File: src/rtl/soi_obs_pkg.sv
// soi_obs_pkg: shared record type and default sizing for the signal-of-interest capture block.
package soi_obs_pkg;

    localparam int SOI_W_DEF = 1;
    localparam int DEPTH_DEF = 8;
    localparam int TS_W_DEF  = 16;

    typedef struct packed {
        logic [SOI_W_DEF-1:0] data;
        logic [TS_W_DEF-1:0]  ts;
    } soi_rec_t;

endpackage

File: src/rtl/soi_fifo.sv
// soi_fifo: synchronous power-of-two FIFO with occupancy; a push into a full FIFO is accepted only alongside a pop.
module soi_fifo #(
    parameter int W     = 8,
    parameter int DEPTH = 8,
    parameter int LW    = $clog2(DEPTH) + 1
) (
    input  logic          clk,
    input  logic          rst_n,
    input  logic          push_i,
    input  logic [W-1:0]  data_i,
    input  logic          pop_i,
    output logic [W-1:0]  data_o,
    output logic          full_o,
    output logic          empty_o,
    output logic [LW-1:0] level_o
);

    localparam int AW = $clog2(DEPTH);

    logic [W-1:0]  mem_q [DEPTH];
    logic [AW-1:0] wr_q, wr_d, rd_q, rd_d;
    logic [LW-1:0] level_q, level_d;
    logic          do_push, do_pop;

    always_comb begin
        full_o  = level_q == LW'(DEPTH);
        empty_o = level_q == '0;
        do_pop  = pop_i && !empty_o;
        do_push = push_i && (!full_o || do_pop);
        wr_d    = wr_q + AW'(do_push);
        rd_d    = rd_q + AW'(do_pop);
        level_d = level_q + LW'(do_push) - LW'(do_pop);
        data_o  = empty_o ? '0 : mem_q[rd_q];
        level_o = level_q;
    end

    always_ff @(posedge clk) begin
        if (!rst_n) begin
            wr_q    <= '0;
            rd_q    <= '0;
            level_q <= '0;
        end else begin
            wr_q    <= wr_d;
            rd_q    <= rd_d;
            level_q <= level_d;
        end
    end

    // Storage needs no reset: the read side is masked while empty.
    always_ff @(posedge clk) begin
        if (do_push) mem_q[wr_q] <= data_i;
    end

endmodule

File: src/rtl/soi_capture.sv
// soi_capture: timestamps changes of an observed signal into a record FIFO with sticky overflow.
// Optional SOI_CAPTURE_DROP_CNT_EN adds a saturating dropped-record counter on drop_cnt_o.
module soi_capture
    import soi_obs_pkg::*;
#(
    parameter int SOI_W = SOI_W_DEF,
    parameter int DEPTH = DEPTH_DEF,
    parameter int TS_W  = TS_W_DEF
) (
    input  logic                     clk,
    input  logic                     rst_n,
    input  logic [SOI_W-1:0]         soi_i,
    input  logic                     arm_i,
    output logic                     rec_valid_o,
    input  logic                     rec_ready_i,
    output logic [SOI_W-1:0]         rec_data_o,
    output logic [TS_W-1:0]          rec_ts_o,
    output logic [$clog2(DEPTH):0]   level_o,
    output logic                     ovf_o,
    input  logic                     clr_ovf_i
`ifdef SOI_CAPTURE_DROP_CNT_EN
    ,
    output logic [15:0]              drop_cnt_o
`endif
);

    logic [TS_W-1:0]  ts_q, ts_d;
    logic [SOI_W-1:0] prev_q, prev_d;
    logic             first_q, first_d;
    logic             ovf_q, ovf_d;
    logic             evt, pop, drop, full, empty;

    always_comb begin
        ts_d    = ts_q + TS_W'(1);
        prev_d  = soi_i;
        first_d = !arm_i;
        evt     = arm_i && (soi_i != prev_q || first_q);
        pop     = rec_valid_o && rec_ready_i;
        drop    = evt && full && !pop;
        ovf_d   = drop ? 1'b1 : clr_ovf_i ? 1'b0 : ovf_q;
        rec_valid_o = !empty;
        ovf_o   = ovf_q;
    end

    always_ff @(posedge clk) begin
        if (!rst_n) begin
            ts_q    <= '0;
            prev_q  <= '0;
            first_q <= 1'b1;
            ovf_q   <= 1'b0;
        end else begin
            ts_q    <= ts_d;
            prev_q  <= prev_d;
            first_q <= first_d;
            ovf_q   <= ovf_d;
        end
    end

    soi_fifo #(
        .W     (SOI_W + TS_W),
        .DEPTH (DEPTH)
    ) u_fifo (
        .clk     (clk),
        .rst_n   (rst_n),
        .push_i  (evt),
        .data_i  ({soi_i, ts_q}),
        .pop_i   (rec_ready_i),
        .data_o  ({rec_data_o, rec_ts_o}),
        .full_o  (full),
        .empty_o (empty),
        .level_o (level_o)
    );

`ifdef SOI_CAPTURE_DROP_CNT_EN
    logic [15:0] drop_cnt_q, drop_cnt_d;

    // Clear and increment together restart the count at one.
    always_comb begin
        drop_cnt_d = clr_ovf_i ? 16'(drop)
                   : (drop && drop_cnt_q != 16'hFFFF) ? drop_cnt_q + 16'd1 : drop_cnt_q;
        drop_cnt_o = drop_cnt_q;
    end

    always_ff @(posedge clk) begin
        if (!rst_n) drop_cnt_q <= '0;
        else        drop_cnt_q <= drop_cnt_d;
    end
`endif

endmodule

File: config.mk
export PLATFORM = asap7
export DESIGN_NAME = soi_capture
export DESIGN_NICKNAME = d
export VERILOG_FILES = /design/src/rtl/soi_obs_pkg.sv /design/src/rtl/soi_fifo.sv /design/src/rtl/soi_capture.sv
export SDC_FILE = /design/constraint.sdc
export NUM_CORES = 1
export LEC_CHECK = 0
export ABC_CLOCK_PERIOD_IN_PS = 299
export BUFFER_PORTS_ARGS = -buffer_cell BUFx3_ASAP7_75t_R
export CAP_MARGIN = 20
export CORE_ASPECT_RATIO = 1.4
export CORE_MARGIN = 1
export CORE_UTILIZATION = 62
export CORNER = BC
export DETAILED_ROUTE_END_ITERATION = 6
export MAX_ROUTING_LAYER = M5
export PLACE_DENSITY = 0.82
export REMOVE_ABC_BUFFERS = 1
export SLEW_MARGIN = 5
export SYNTH_ARGS = -nofsm -noshare
export SYNTH_HDL_FRONTEND = slang
export SYNTH_SLANG_ARGS = --single-unit
File: constraint.sdc
# times in ps, capacitances in fF
create_clock -name clk -period 299 [get_ports clk]
set_input_delay 59.8 -clock clk [delete_from_list [all_inputs] [get_ports clk]]
set_output_delay 59.8 -clock clk [all_outputs]
set_load 0.5 [all_outputs]
File: asap7_excerpts/config.mk
# Excerpt of asap7/config.mk
# The design's config.mk overrides what is set with ?=.
export DONT_USE_CELLS          = *x1p*_ASAP7* *xp*_ASAP7*
export DONT_USE_CELLS          += SDF* ICG*
export MIN_ROUTING_LAYER       ?= M2
export MIN_CLK_ROUTING_LAYER   ?= M4
export MAX_ROUTING_LAYER       ?= M7
File: asap7_excerpts/tech.lef
# Excerpt of asap7/lef/asap7_tech_1x_201209.lef
LAYER M1
  TYPE ROUTING ;
  DIRECTION VERTICAL ;
  PITCH 0.036 ;
  WIDTH 0.018 ;
END M1
LAYER M2
  TYPE ROUTING ;
  DIRECTION HORIZONTAL ;
  WIDTH 0.018 ;
  PITCH 0.045 0.036 ;
END M2
LAYER M3
  TYPE ROUTING ;
  DIRECTION VERTICAL ;
  PITCH 0.036 ;
  WIDTH 0.018 ;
END M3
LAYER M4
  TYPE ROUTING ;
  DIRECTION HORIZONTAL ;
  PITCH 0.048 ;
  WIDTH 0.024 ;
END M4
LAYER M5
  TYPE ROUTING ;
  DIRECTION VERTICAL ;
  PITCH 0.048 ;
  WIDTH 0.024 ;
END M5
LAYER M6
  TYPE ROUTING ;
  DIRECTION HORIZONTAL ;
  PITCH 0.064 ;
  WIDTH 0.032 ;
END M6
LAYER M7
  TYPE ROUTING ;
  DIRECTION VERTICAL ;
  PITCH 0.064 ;
  WIDTH 0.032 ;
  TYPE ROUTING ;
  DIRECTION VERTICAL ;
END M7
# Excerpt of asap7/lef/asap7sc7p5t_28_R_1x_220121a.lef
SITE asap7sc7p5t
  CLASS CORE ;
  SIZE 0.054 BY 0.270 ;
END asap7sc7p5t
File: asap7_excerpts/setRC.tcl
# Excerpt of asap7/setRC.tcl
# Resistance in kohm and capacitance in fF, per um of wire. Final timing uses extracted values instead.
set_layer_rc -layer M2 -resistance 4.62311E-02 -capacitance 1.84542E-01
set_layer_rc -layer M3 -resistance 3.63251E-02 -capacitance 1.53955E-01
set_layer_rc -layer M4 -resistance 2.03083E-02 -capacitance 1.89434E-01
set_layer_rc -layer M5 -resistance 1.93005E-02 -capacitance 1.71593E-01
set_layer_rc -layer M6 -resistance 1.18619E-02 -capacitance 1.76146E-01
set_layer_rc -layer M7 -resistance 1.25311E-02 -capacitance 1.47030E-01
set_wire_rc -signal -resistance 3.23151E-02 -capacitance 1.73323E-01
set_wire_rc -clock -resistance 5.13971E-02 -capacitance 1.44549E-01
File: asap7_excerpts/cells.lib
/* Excerpt of the cell library that the flow read, with its values unchanged. Cells: for some kinds
   of gate, the type with the most instances after synthesis. Some cells of the worst setup path
   after synthesis are included. Delay tables are given for some arcs of that path, cut to the rows
   and columns near its slews and loads. The other tables are samples, cut to their first index
   points. All files have the units and conditions of the first. Other cells, attributes and tables
   are omitted. */
/* asap7/lib/NLDM/asap7sc7p5t_AO_RVT_FF_nldm_211120.lib.gz */
library (asap7sc7p5t_AO_RVT_FF_nldm_211120) {
  delay_model : table_lookup;
  capacitive_load_unit (1,ff);
  leakage_power_unit : "1pW";
  time_unit : "1ps";
  voltage_unit : "1V";
  nom_temperature : 0;
  nom_voltage : 0.77;
  operating_conditions (PVT_0P77V_0C) {
    process : 1;
    temperature : 0;
    voltage : 0.77;
  }
  lu_table_template (delay_template_7x7_x1) {
    variable_1 : input_net_transition;
    variable_2 : total_output_net_capacitance;
  }
  cell (AOI21x1_ASAP7_75t_R) {
    area : 0.11664;
    pin (Y) {
      direction : output;
      function : "(!A1 * !B) + (!A2 * !B)";
      timing () {
        related_pin : "A2";
        timing_sense : negative_unate;
        timing_type : combinational;
        cell_fall (delay_template_7x7_x1) {
          index_1 ("5, 10, 20");
          index_2 ("2.88, 5.76, 11.52");
          values ( \
            "10.4532, 16.2292, 27.7124", \
            "11.4528, 17.2284, 28.7081", \
            "13.3079, 19.2672, 30.7599" \
          );
        }
      }
    }
    pin (A1) {
      direction : input;
      capacitance : 1.23979;
    }
    pin (A2) {
      direction : input;
      capacitance : 1.08977;
    }
    pin (B) {
      direction : input;
      capacitance : 1.24162;
    }
  }
}
/* asap7/lib/NLDM/asap7sc7p5t_INVBUF_RVT_FF_nldm_220122.lib.gz */
library (asap7sc7p5t_INVBUF_RVT_FF_nldm_211120) {
  lu_table_template (delay_template_7x7_x1) {
    variable_1 : input_net_transition;
    variable_2 : total_output_net_capacitance;
  }
  cell (BUFx3_ASAP7_75t_R) {
    area : 0.08748;
    pin (Y) {
      direction : output;
      function : "A";
      timing () {
        related_pin : "A";
        timing_sense : positive_unate;
        timing_type : combinational;
        cell_rise (delay_template_7x7_x1) {
          index_1 ("5, 10, 20");
          index_2 ("5.76, 11.52, 23.04");
          values ( \
            "16.1685, 21.4832, 31.7658", \
            "17.6644, 22.9715, 33.2555", \
            "20.3944, 25.6585, 35.9459" \
          );
        }
      }
    }
    pin (A) {
      direction : input;
      capacitance : 0.693513;
    }
  }
  cell (INVx1_ASAP7_75t_R) {
    area : 0.04374;
    leakage_power () {
      value : 32.6162;
    }
    pin (Y) {
      direction : output;
      function : "!A";
    }
    pin (A) {
      direction : input;
      capacitance : 0.683716;
    }
  }
}
/* asap7/lib/NLDM/asap7sc7p5t_SIMPLE_RVT_FF_nldm_211120.lib.gz */
library (asap7sc7p5t_SIMPLE_RVT_FF_nldm_250407) {
  lu_table_template (delay_template_7x7) {
    variable_1 : input_net_transition;
    variable_2 : total_output_net_capacitance;
  }
  power_lut_template (power_template_7x7) {
    variable_1 : input_transition_time;
    variable_2 : total_output_net_capacitance;
  }
  cell (AND2x2_ASAP7_75t_R) {
    area : 0.08748;
    cell_leakage_power : 91.3895;
    leakage_power () {
      value : 91.3895;
    }
    pin (Y) {
      direction : output;
      function : "(A * B)";
    }
    pin (A) {
      direction : input;
      capacitance : 0.565527;
    }
    pin (B) {
      direction : input;
      capacitance : 0.577011;
    }
  }
  cell (NAND2x1_ASAP7_75t_R) {
    area : 0.08748;
    cell_leakage_power : 73.0228;
    leakage_power () {
      value : 73.0228;
    }
    pin (Y) {
      direction : output;
      function : "(!A) + (!B)";
      internal_power () {
        related_pin : "B";
        rise_power (power_template_7x7) {
          index_1 ("5, 10, 20");
          index_2 ("0.72, 1.44, 2.88");
          values ( \
            "0.258992, 0.283162, 0.305277", \
            "0.236216, 0.257186, 0.281577", \
            "0.228164, 0.240709, 0.257539" \
          );
        }
      }
    }
    pin (A) {
      direction : input;
      capacitance : 1.07898;
    }
    pin (B) {
      direction : input;
      capacitance : 1.08055;
    }
  }
  cell (NAND2x2_ASAP7_75t_R) {
    area : 0.1458;
    pin (Y) {
      direction : output;
      function : "(!A) + (!B)";
      timing () {
        related_pin : "A";
        timing_sense : negative_unate;
        timing_type : combinational;
        cell_rise (delay_template_7x7) {
          index_1 ("40, 80");
          index_2 ("5.76, 11.52, 23.04");
          values ( \
            "24.8643, 33.517, 48.88", \
            "33.5988, 44.9362, 62.9085" \
          );
        }
      }
    }
    pin (A) {
      direction : input;
      capacitance : 2.09909;
    }
    pin (B) {
      direction : input;
      capacitance : 2.22176;
    }
  }
  cell (XNOR2x2_ASAP7_75t_R) {
    area : 0.16038;
    pin (Y) {
      direction : output;
      function : "(A * B) + (!A * !B)";
      timing () {
        related_pin : "B";
        timing_sense : non_unate;
        timing_type : combinational;
        cell_rise (delay_template_7x7) {
          index_1 ("5, 10, 20, 40");
          index_2 ("1.44, 2.88");
          values ( \
            "20.2804, 22.5535", \
            "21.748, 24.0141", \
            "24.3823, 26.647", \
            "27.984, 30.251" \
          );
        }
      }
    }
    pin (A) {
      direction : input;
      capacitance : 1.08224;
    }
    pin (B) {
      direction : input;
      capacitance : 1.01434;
    }
  }
}
/* asap7/lib/NLDM/asap7sc7p5t_SEQ_RVT_FF_nldm_220123.lib */
library (asap7sc7p5t_SEQ_RVT_FF_nldm_220123) {
  power_lut_template (passive_power_template_7x1) {
    variable_1 : input_transition_time;
  }
  cell (DFFHQNx1_ASAP7_75t_R) {
    area : 0.2916;
    leakage_power () {
      value : 150.698;
    }
    pin (QN) {
      direction : output;
      function : "IQN";
    }
    pin (CLK) {
      direction : input;
      capacitance : 0.52201;
      internal_power () {
        when : "(!D * !QN)";
        fall_power (passive_power_template_7x1) {
          index_1 ("5, 10, 20");
          values ( \
            "0.729938, 0.724046, 0.718802" \
          );
        }
      }
    }
    pin (D) {
      direction : input;
      capacitance : 0.62135;
    }
    ff (IQN,IQNN) {
      clocked_on : "CLK";
      next_state : "!D";
    }
  }
}
**Yosys cells after proc, flatten, opt, wreduce, memory -nomap -nowiden**

Memories as Yosys holds them, arrays and structs flattened. A register that Yosys moved wholly into a read port is not among the register bits.
Cells that the tools add are included.

- Register bits after elaboration: 29
- Bits in latches: 0
- RAM bits: 136
- Bits in read-only memories: 0
- Input bits: 6
- Output and inout port bits: 23
- Logic and storage cells: 34
- Memories kept: 1

- $add $sub $neg: 5
- $mul: 0
- Div/mod/pow operators: 0
- $lt $le $gt $ge: 0
- Equal/unequal tests: 2
- Shifts and indexed selects: 0
- Muxes and demuxes: 6
- Bitwise operators: 0
- Reduce and logical (&&, ||, !) cells: 13

Memories:

| name | depth | width | rd ports | clocked after memory_dff | write ports | line | source |
|---|---|---|---|---|---|---|---|
| u_fifo.mem_q | 8 | 17 | 1 | 1 | 1 | soi_fifo.sv:20 | `logic [W-1:0] mem_q [DEPTH];` |

Operator list:

| operator | count |
|---|---|
| $mux 17 | 1 |
| $add 16x1->16 const B | 1 |
| $add 3x1->3 | 2 |
| $logic_and 1x1->1 | 5 |
| $add 4x1->4 | 1 |
| $eq 4x4->1 const B | 1 |
| $logic_not 1->1 | 4 |
| $logic_not 4->1 | 1 |
| $mux 1 | 4 |
| $sub 4x1->4 | 1 |
| $mux 3 | 1 |
| $logic_or 1x1->1 | 2 |
| $reduce_bool 2->1 | 1 |
| $ne 1x1->1 | 1 |

**Longest topological paths before layout**

- Depth after elaboration: 7
- Depth in mapped cells: 9
- Depth with buffers taken out: 8

**Hierarchy**

Synthesis repeated with hierarchy kept, for this count alone.

- Cells, all modules: 990
- Area total of the unflattened synthesis: 120.183 um2

Modules (own cells, without submodules):

| module | times used | cells an instance | area each (um2) | seq. area each (um2) |
|---|---|---|---|---|
| soi_fifo | 1 | 893 | 107.819 | 42.574 |
| soi_capture | 1 | 97 | 12.364 | 5.540 |

**Worst setup path after synthesis**

No wires, ideal clock.

- Path type: input to register
- Start point: in soi_i
- End point: reg u_fifo.level_q[2], in the netlist u_fifo.level_o[2]
- Setup time: 15.0 ps
- Arrival time: 245.6 ps
- Required time: 284.0 ps
- Path slack: 38.4 ps
- Stages on the path: 9
- Path buffers: 1
- Cell sequence: BUFx3 XOR2x2 AOI21x1 NAND2x2 OR2x2 FAx1 XNOR2x2 XNOR2x2 AND2x2

- Longest elaborated chain between the ends: 6

Ends and longest elaborated chain:

| what | line | source |
|---|---|---|
| from (decl) | soi_capture.sv:12 | `input logic [SOI_W-1:0] soi_i,` |
| $ne 1x1->1 | soi_capture.sv:37 | `evt = arm_i && (soi_i != prev_q \|\| first_q);` |
| $logic_or 1x1->1 | soi_capture.sv:37 |  |
| $logic_and 1x1->1 | soi_capture.sv:37 |  |
| $logic_and 1x1->1 | soi_fifo.sv:29 | `do_push = push_i && (!full_o \|\| do_pop);` |
| $add 4x1->4 | soi_fifo.sv:32 | `level_d = level_q + LW'(do_push) - LW'(do_pop);` |
| $sub 4x1->4 | soi_fifo.sv:32 |  |
| to (signal assigned) | soi_fifo.sv:45 | `level_q <= level_d;` |
| to (decl) | soi_fifo.sv:22 | `logic [LW-1:0] level_q, level_d;` |

Every way passes these cells.
A chain may end at the register's enable or synchronous reset.

**The excerpt's cells in the synthesized netlist**

Instances and area:

| library cell | count | area (um2) |
|---|---|---|
| DFFHQNx1 | 165 | 48.114 |
| NAND2x1 | 149 | 13.035 |
| INVx1 | 82 | 3.587 |
| AND2x2 | 79 | 6.911 |
| AOI21x1 | 65 | 7.582 |
| BUFx3 | 10 | 0.875 |
| XNOR2x2 | 5 | 0.802 |
| NAND2x2 | 1 | 0.146 |
| types not in the excerpt (22) | 331 | 32.907 |
| all cells | 887 | 113.957 |

**Worst setup path after synthesis, arc by arc**

No wires, ideal clock.

- Path type: input to register
- Input arrival: 59.8 ps

Arc by arc:

| library cell | timing arc | edge in and out | input transition (ps) | load capacitance (fF) | arc delay (ps) |
|---|---|---|---|---|---|
| BUFx3 | A to Y | rise to rise | 0.0 | 6.38 | 15.2 |
| XOR2x2 | B to Y | rise to rise | 15.8 | 2.70 | 29.4 |
| AOI21x1 | A2 to Y | rise to fall | 12.8 | 7.77 | 21.8 |
| NAND2x2 | A to Y | fall to rise | 40.9 | 6.81 | 26.6 |
| OR2x2 | B to Y | rise to rise | 32.1 | 2.26 | 21.5 |
| FAx1 | CI to CON | rise to fall | 10.8 | 0.92 | 13.5 |
| XNOR2x2 | B to Y | fall to rise | 22.4 | 1.01 | 24.1 |
| XNOR2x2 | B to Y | rise to rise | 8.1 | 0.58 | 19.8 |
| AND2x2 | B to Y | rise to rise | 6.7 | 0.62 | 13.6 |

- Arrival time: 245.6 ps
- Required time: 284.0 ps
- Path slack: 38.4 ps

==> results_dict.tcl <==
set metrics [dict create \
    p_per_area_nw_per_um2 25300 \
    cts_tree "built" \
    worstSetupStartpoint "u_fifo.rd_q[0]$_SDFF_PN0_" \
    syn_area_um2 114 \
    drc 0 \
    finalSetupViolations 0 \
    ys_async_sr_fraction_pct 0 \
    areaGrowthSynthToFinish_pct 11.4 \
    nets 918 \
    rsz0062_at_grt "true" \
    worst_ep_required_time_ps 239 \
    fin_crit_ps 299 \
    clk_latency_ps 63 \
    cts_buffers 17 \
    post_drt_wl_per_cell_um 2.15 \
    fin_skew_ps 4.11 \
    dieArea_um2 243 \
    dr_wl_m4_um 208 \
    min_from "clr_ovf_i" \
    num_rows 59 \
    postRouteAntennaNets 0 \
    clockRootBuffer "BUFx4" \
    synth-seq-cells 165 \
    start_util_pct 62.8 \
    finalNonFillerCells 1042 \
    status "finished, final reports clean" \
    synthFlopType "DFFHQNx1" \
    die_h_um 18.0 \
    yosysUniqueCellTypes 30 \
    die_w_um 13.5 \
    core_area_um2 182 \
    num_io_pins 29 \
    peakVddDrop_v 0.00686 \
    leakagePower_nw 92.3 \
    place_ws_ps 42.4 \
    hpwl_mm 1.35 \
    track_usage_pct 14.4 \
    overflow 0 \
    dp.cells 990 \
    mostFrequentLayoutCell "DFFHQNx1" \
    mostFrequentLayoutCells "164 x DFFHQNx1, 145 x NAND2x1, 80 x INVx1" \
    grt_max_degree 37 \
    clock_path_buffers 2 \
    path_class "flip-flop to output pin" \
    diodes 0 \
    timing.fmax_mhz 3350 \
    cp_max_fo 12 \
    clock_sinks 165 \
    fillers 855 \
    critPathCaptureType "output pin" \
    clk_pin_slew_worst_paths_ps 13 \
    r2r_start "u_fifo.level_o[1]$_SDFF_PN0_" \
    grt_pass1_vias 7037 \
    grt_pass1_wl_mm 3.39 \
    ys_warn_count 1 \
    viasPerCell 7.32 \
    p_switching_mw 0.870 \
    arrival_ps 239 \
    wl_m3_mm 1.23 \
    clock_power_share_pct 27.3 \
    final_cell_area_um2 127 \
    io_buffer_count 28 \
    max-slew-margin-rel_pct 59.3 \
    p_int_mw 2.34 \
    drive_above_1_share_pct 38.4 \
    highest_layer "M5" \
    min_path_type "primary input to flip-flop" \
    cts-htree-levels 4 \
    hold_slack_ps 13.3 \
    finalWirelength_mm 2.24 \
    placed_cell_area_um2 117 \
    p_comb_share_pct 31.0 \
    drv_slew 0 \
    seq_power_share_pct 41.7 \
    firstDrtPassIters 4 \
    drtIter0Drc 115 \
    synth_seq_area_share_pct 42.2 \
    maxCapViolCount 0 \
    hold_viol_final 0 \
    via_count 7628 \
    syn_inst 887 \
    startpoint_type "flip-flop" \
    swShare_pct 27.1 \
    synth.avg_cell_area_um2 0.128 \
    finalCritPeriodShare_pct 99.9 \
    wl_m2_um 772 \
    p_total_mw 3.21 \
    gp_congestion 0.583 \
    worst_slack_ps 0.253 \
    worst_pin_slew_ps 130 \
]
## power by group through the flow
| stage | sequential [mW] | combinational (mW) | clock [mW] |
|---|---|---|---|
| final | 1.34 | 0.995 | 0.876 |
| after global routing | 1.35 | 1.03 | 0.901 |
| after CTS | 1.34 | 0.898 | 0.876 |
| after detailed placement | 1.37 | 0.882 | 0 |
| after global placement | 1.37 | 0.868 | 0 |
| after floorplan | 1.41 | 0.694 | 0 |
## routing by layer
layer / global-route usage, % / up-vias
M7: - / -
M6: - / 0
M5: 2.39 / 0
M4: 2.15 / 37
M3: 24.6 / 435
M2: 24.0 / 4180
M1: - / 2976
## flip-flops by register name, indices dropped and copies added, names as in the netlist
name / flops
first_q: 1
u_fifo.mem_q: 136
ts_q: 16
u_fifo.level_o: 4
u_fifo.wr_q: 3
u_fifo.rd_q: 3
prev_q: 1
ovf_o: 1
## repair_timing
item,CTS,global route
pin swaps,0,14
endpoints found under the hold margin,0,1
gates cloned,0,10
hold buffers,0,1
setup buffers,3,6
resized for setup,2,39
endpoints found under the setup margin,17,17
## critical path, cell delays in order (launching register included)
cell,delay [ps]
DFFHQNx3,57
BUFx6f,22
BUFx4f,21
OA211x2,25
OR3x1,21
AND3x1,13
BUFx3,12
## Yosys cell counts, types with 3 or more instances
cell type	instances	area share, %
XNOR2x2	5	0.70
AND5x2	3	0.77
BUFx3	10	0.77
OA211x2	68	7.0
AO21x1	9	0.69
DFFHQNx1	165	42
XOR2x2	3	0.42
OR3x1	42	3.2
AND3x1	34	2.6
AND4x1	5	0.45
OA21x2	66	5.9
BUFx6f	3	0.38
BUFx4f	3	0.31
OR5x1	3	0.31
AOI21x1	65	6.7
BUFx2	59	3.8
OAI21x1	4	0.41
OR2x2	9	0.69
OR4x1	8	0.72
NOR2x1	4	0.31
INVx1	82	3.1
AND5x1	3	0.31
NAND2x1	149	11
AND2x2	79	6.1
## metrics by stage
step	utilization (%)	setup TNS, ps
finish	70.0	0
floorplan	-	-3619
detailed placement	64.5	0
CTS	68.1	-7.53
global route	70.0	-56.8
global placement	64.5	0
## final cells by class
| cell class | count | area [um2] | area share, % |
|---|---|---|---|
| Timing Repair Buffer | 80 | 9.08 | 7.15 |
| Clock buffer | 30 | 6.02 | 4.74 |
| Tap cell | 118 | 3.44 | 2.71 |
| Clock inverter | 2 | 0.146 | 0.115 |
| Sequential cell | 165 | 48.1 | 37.9 |
| Multi-Input combinational cell | 565 | 56.5 | 44.5 |
| Inverter | 82 | 3.63 | 2.86 |
## cell families after synthesis
| kind of cell | share of synthesized area [%] |
|---|---|
| and+or+nand+nor | 27.2 |
| AOI/OAI and AO/OA | 20.9 |
| DFF | 42.2 |
| buffers and inverters | 8.38 |
| xor gates and xnor gates | 1.13 |
| adders and majority gates | 0.179 |
## worst paths after layout
path	endpoint	slack, ps	cells past startpoint
setup / recovery	rec_ts_o[4]	0.3	6
hold / removal	ovf_o$_SDFFE_PN0P_	13	3
setup reg to reg	u_fifo.mem_q[5][15]$_DFFE_PP_	50	6
hold reg to reg	u_fifo.mem_q[4][8]$_DFFE_PP_	36	1
No activity file was read; power rests on OpenSTA's default activity.
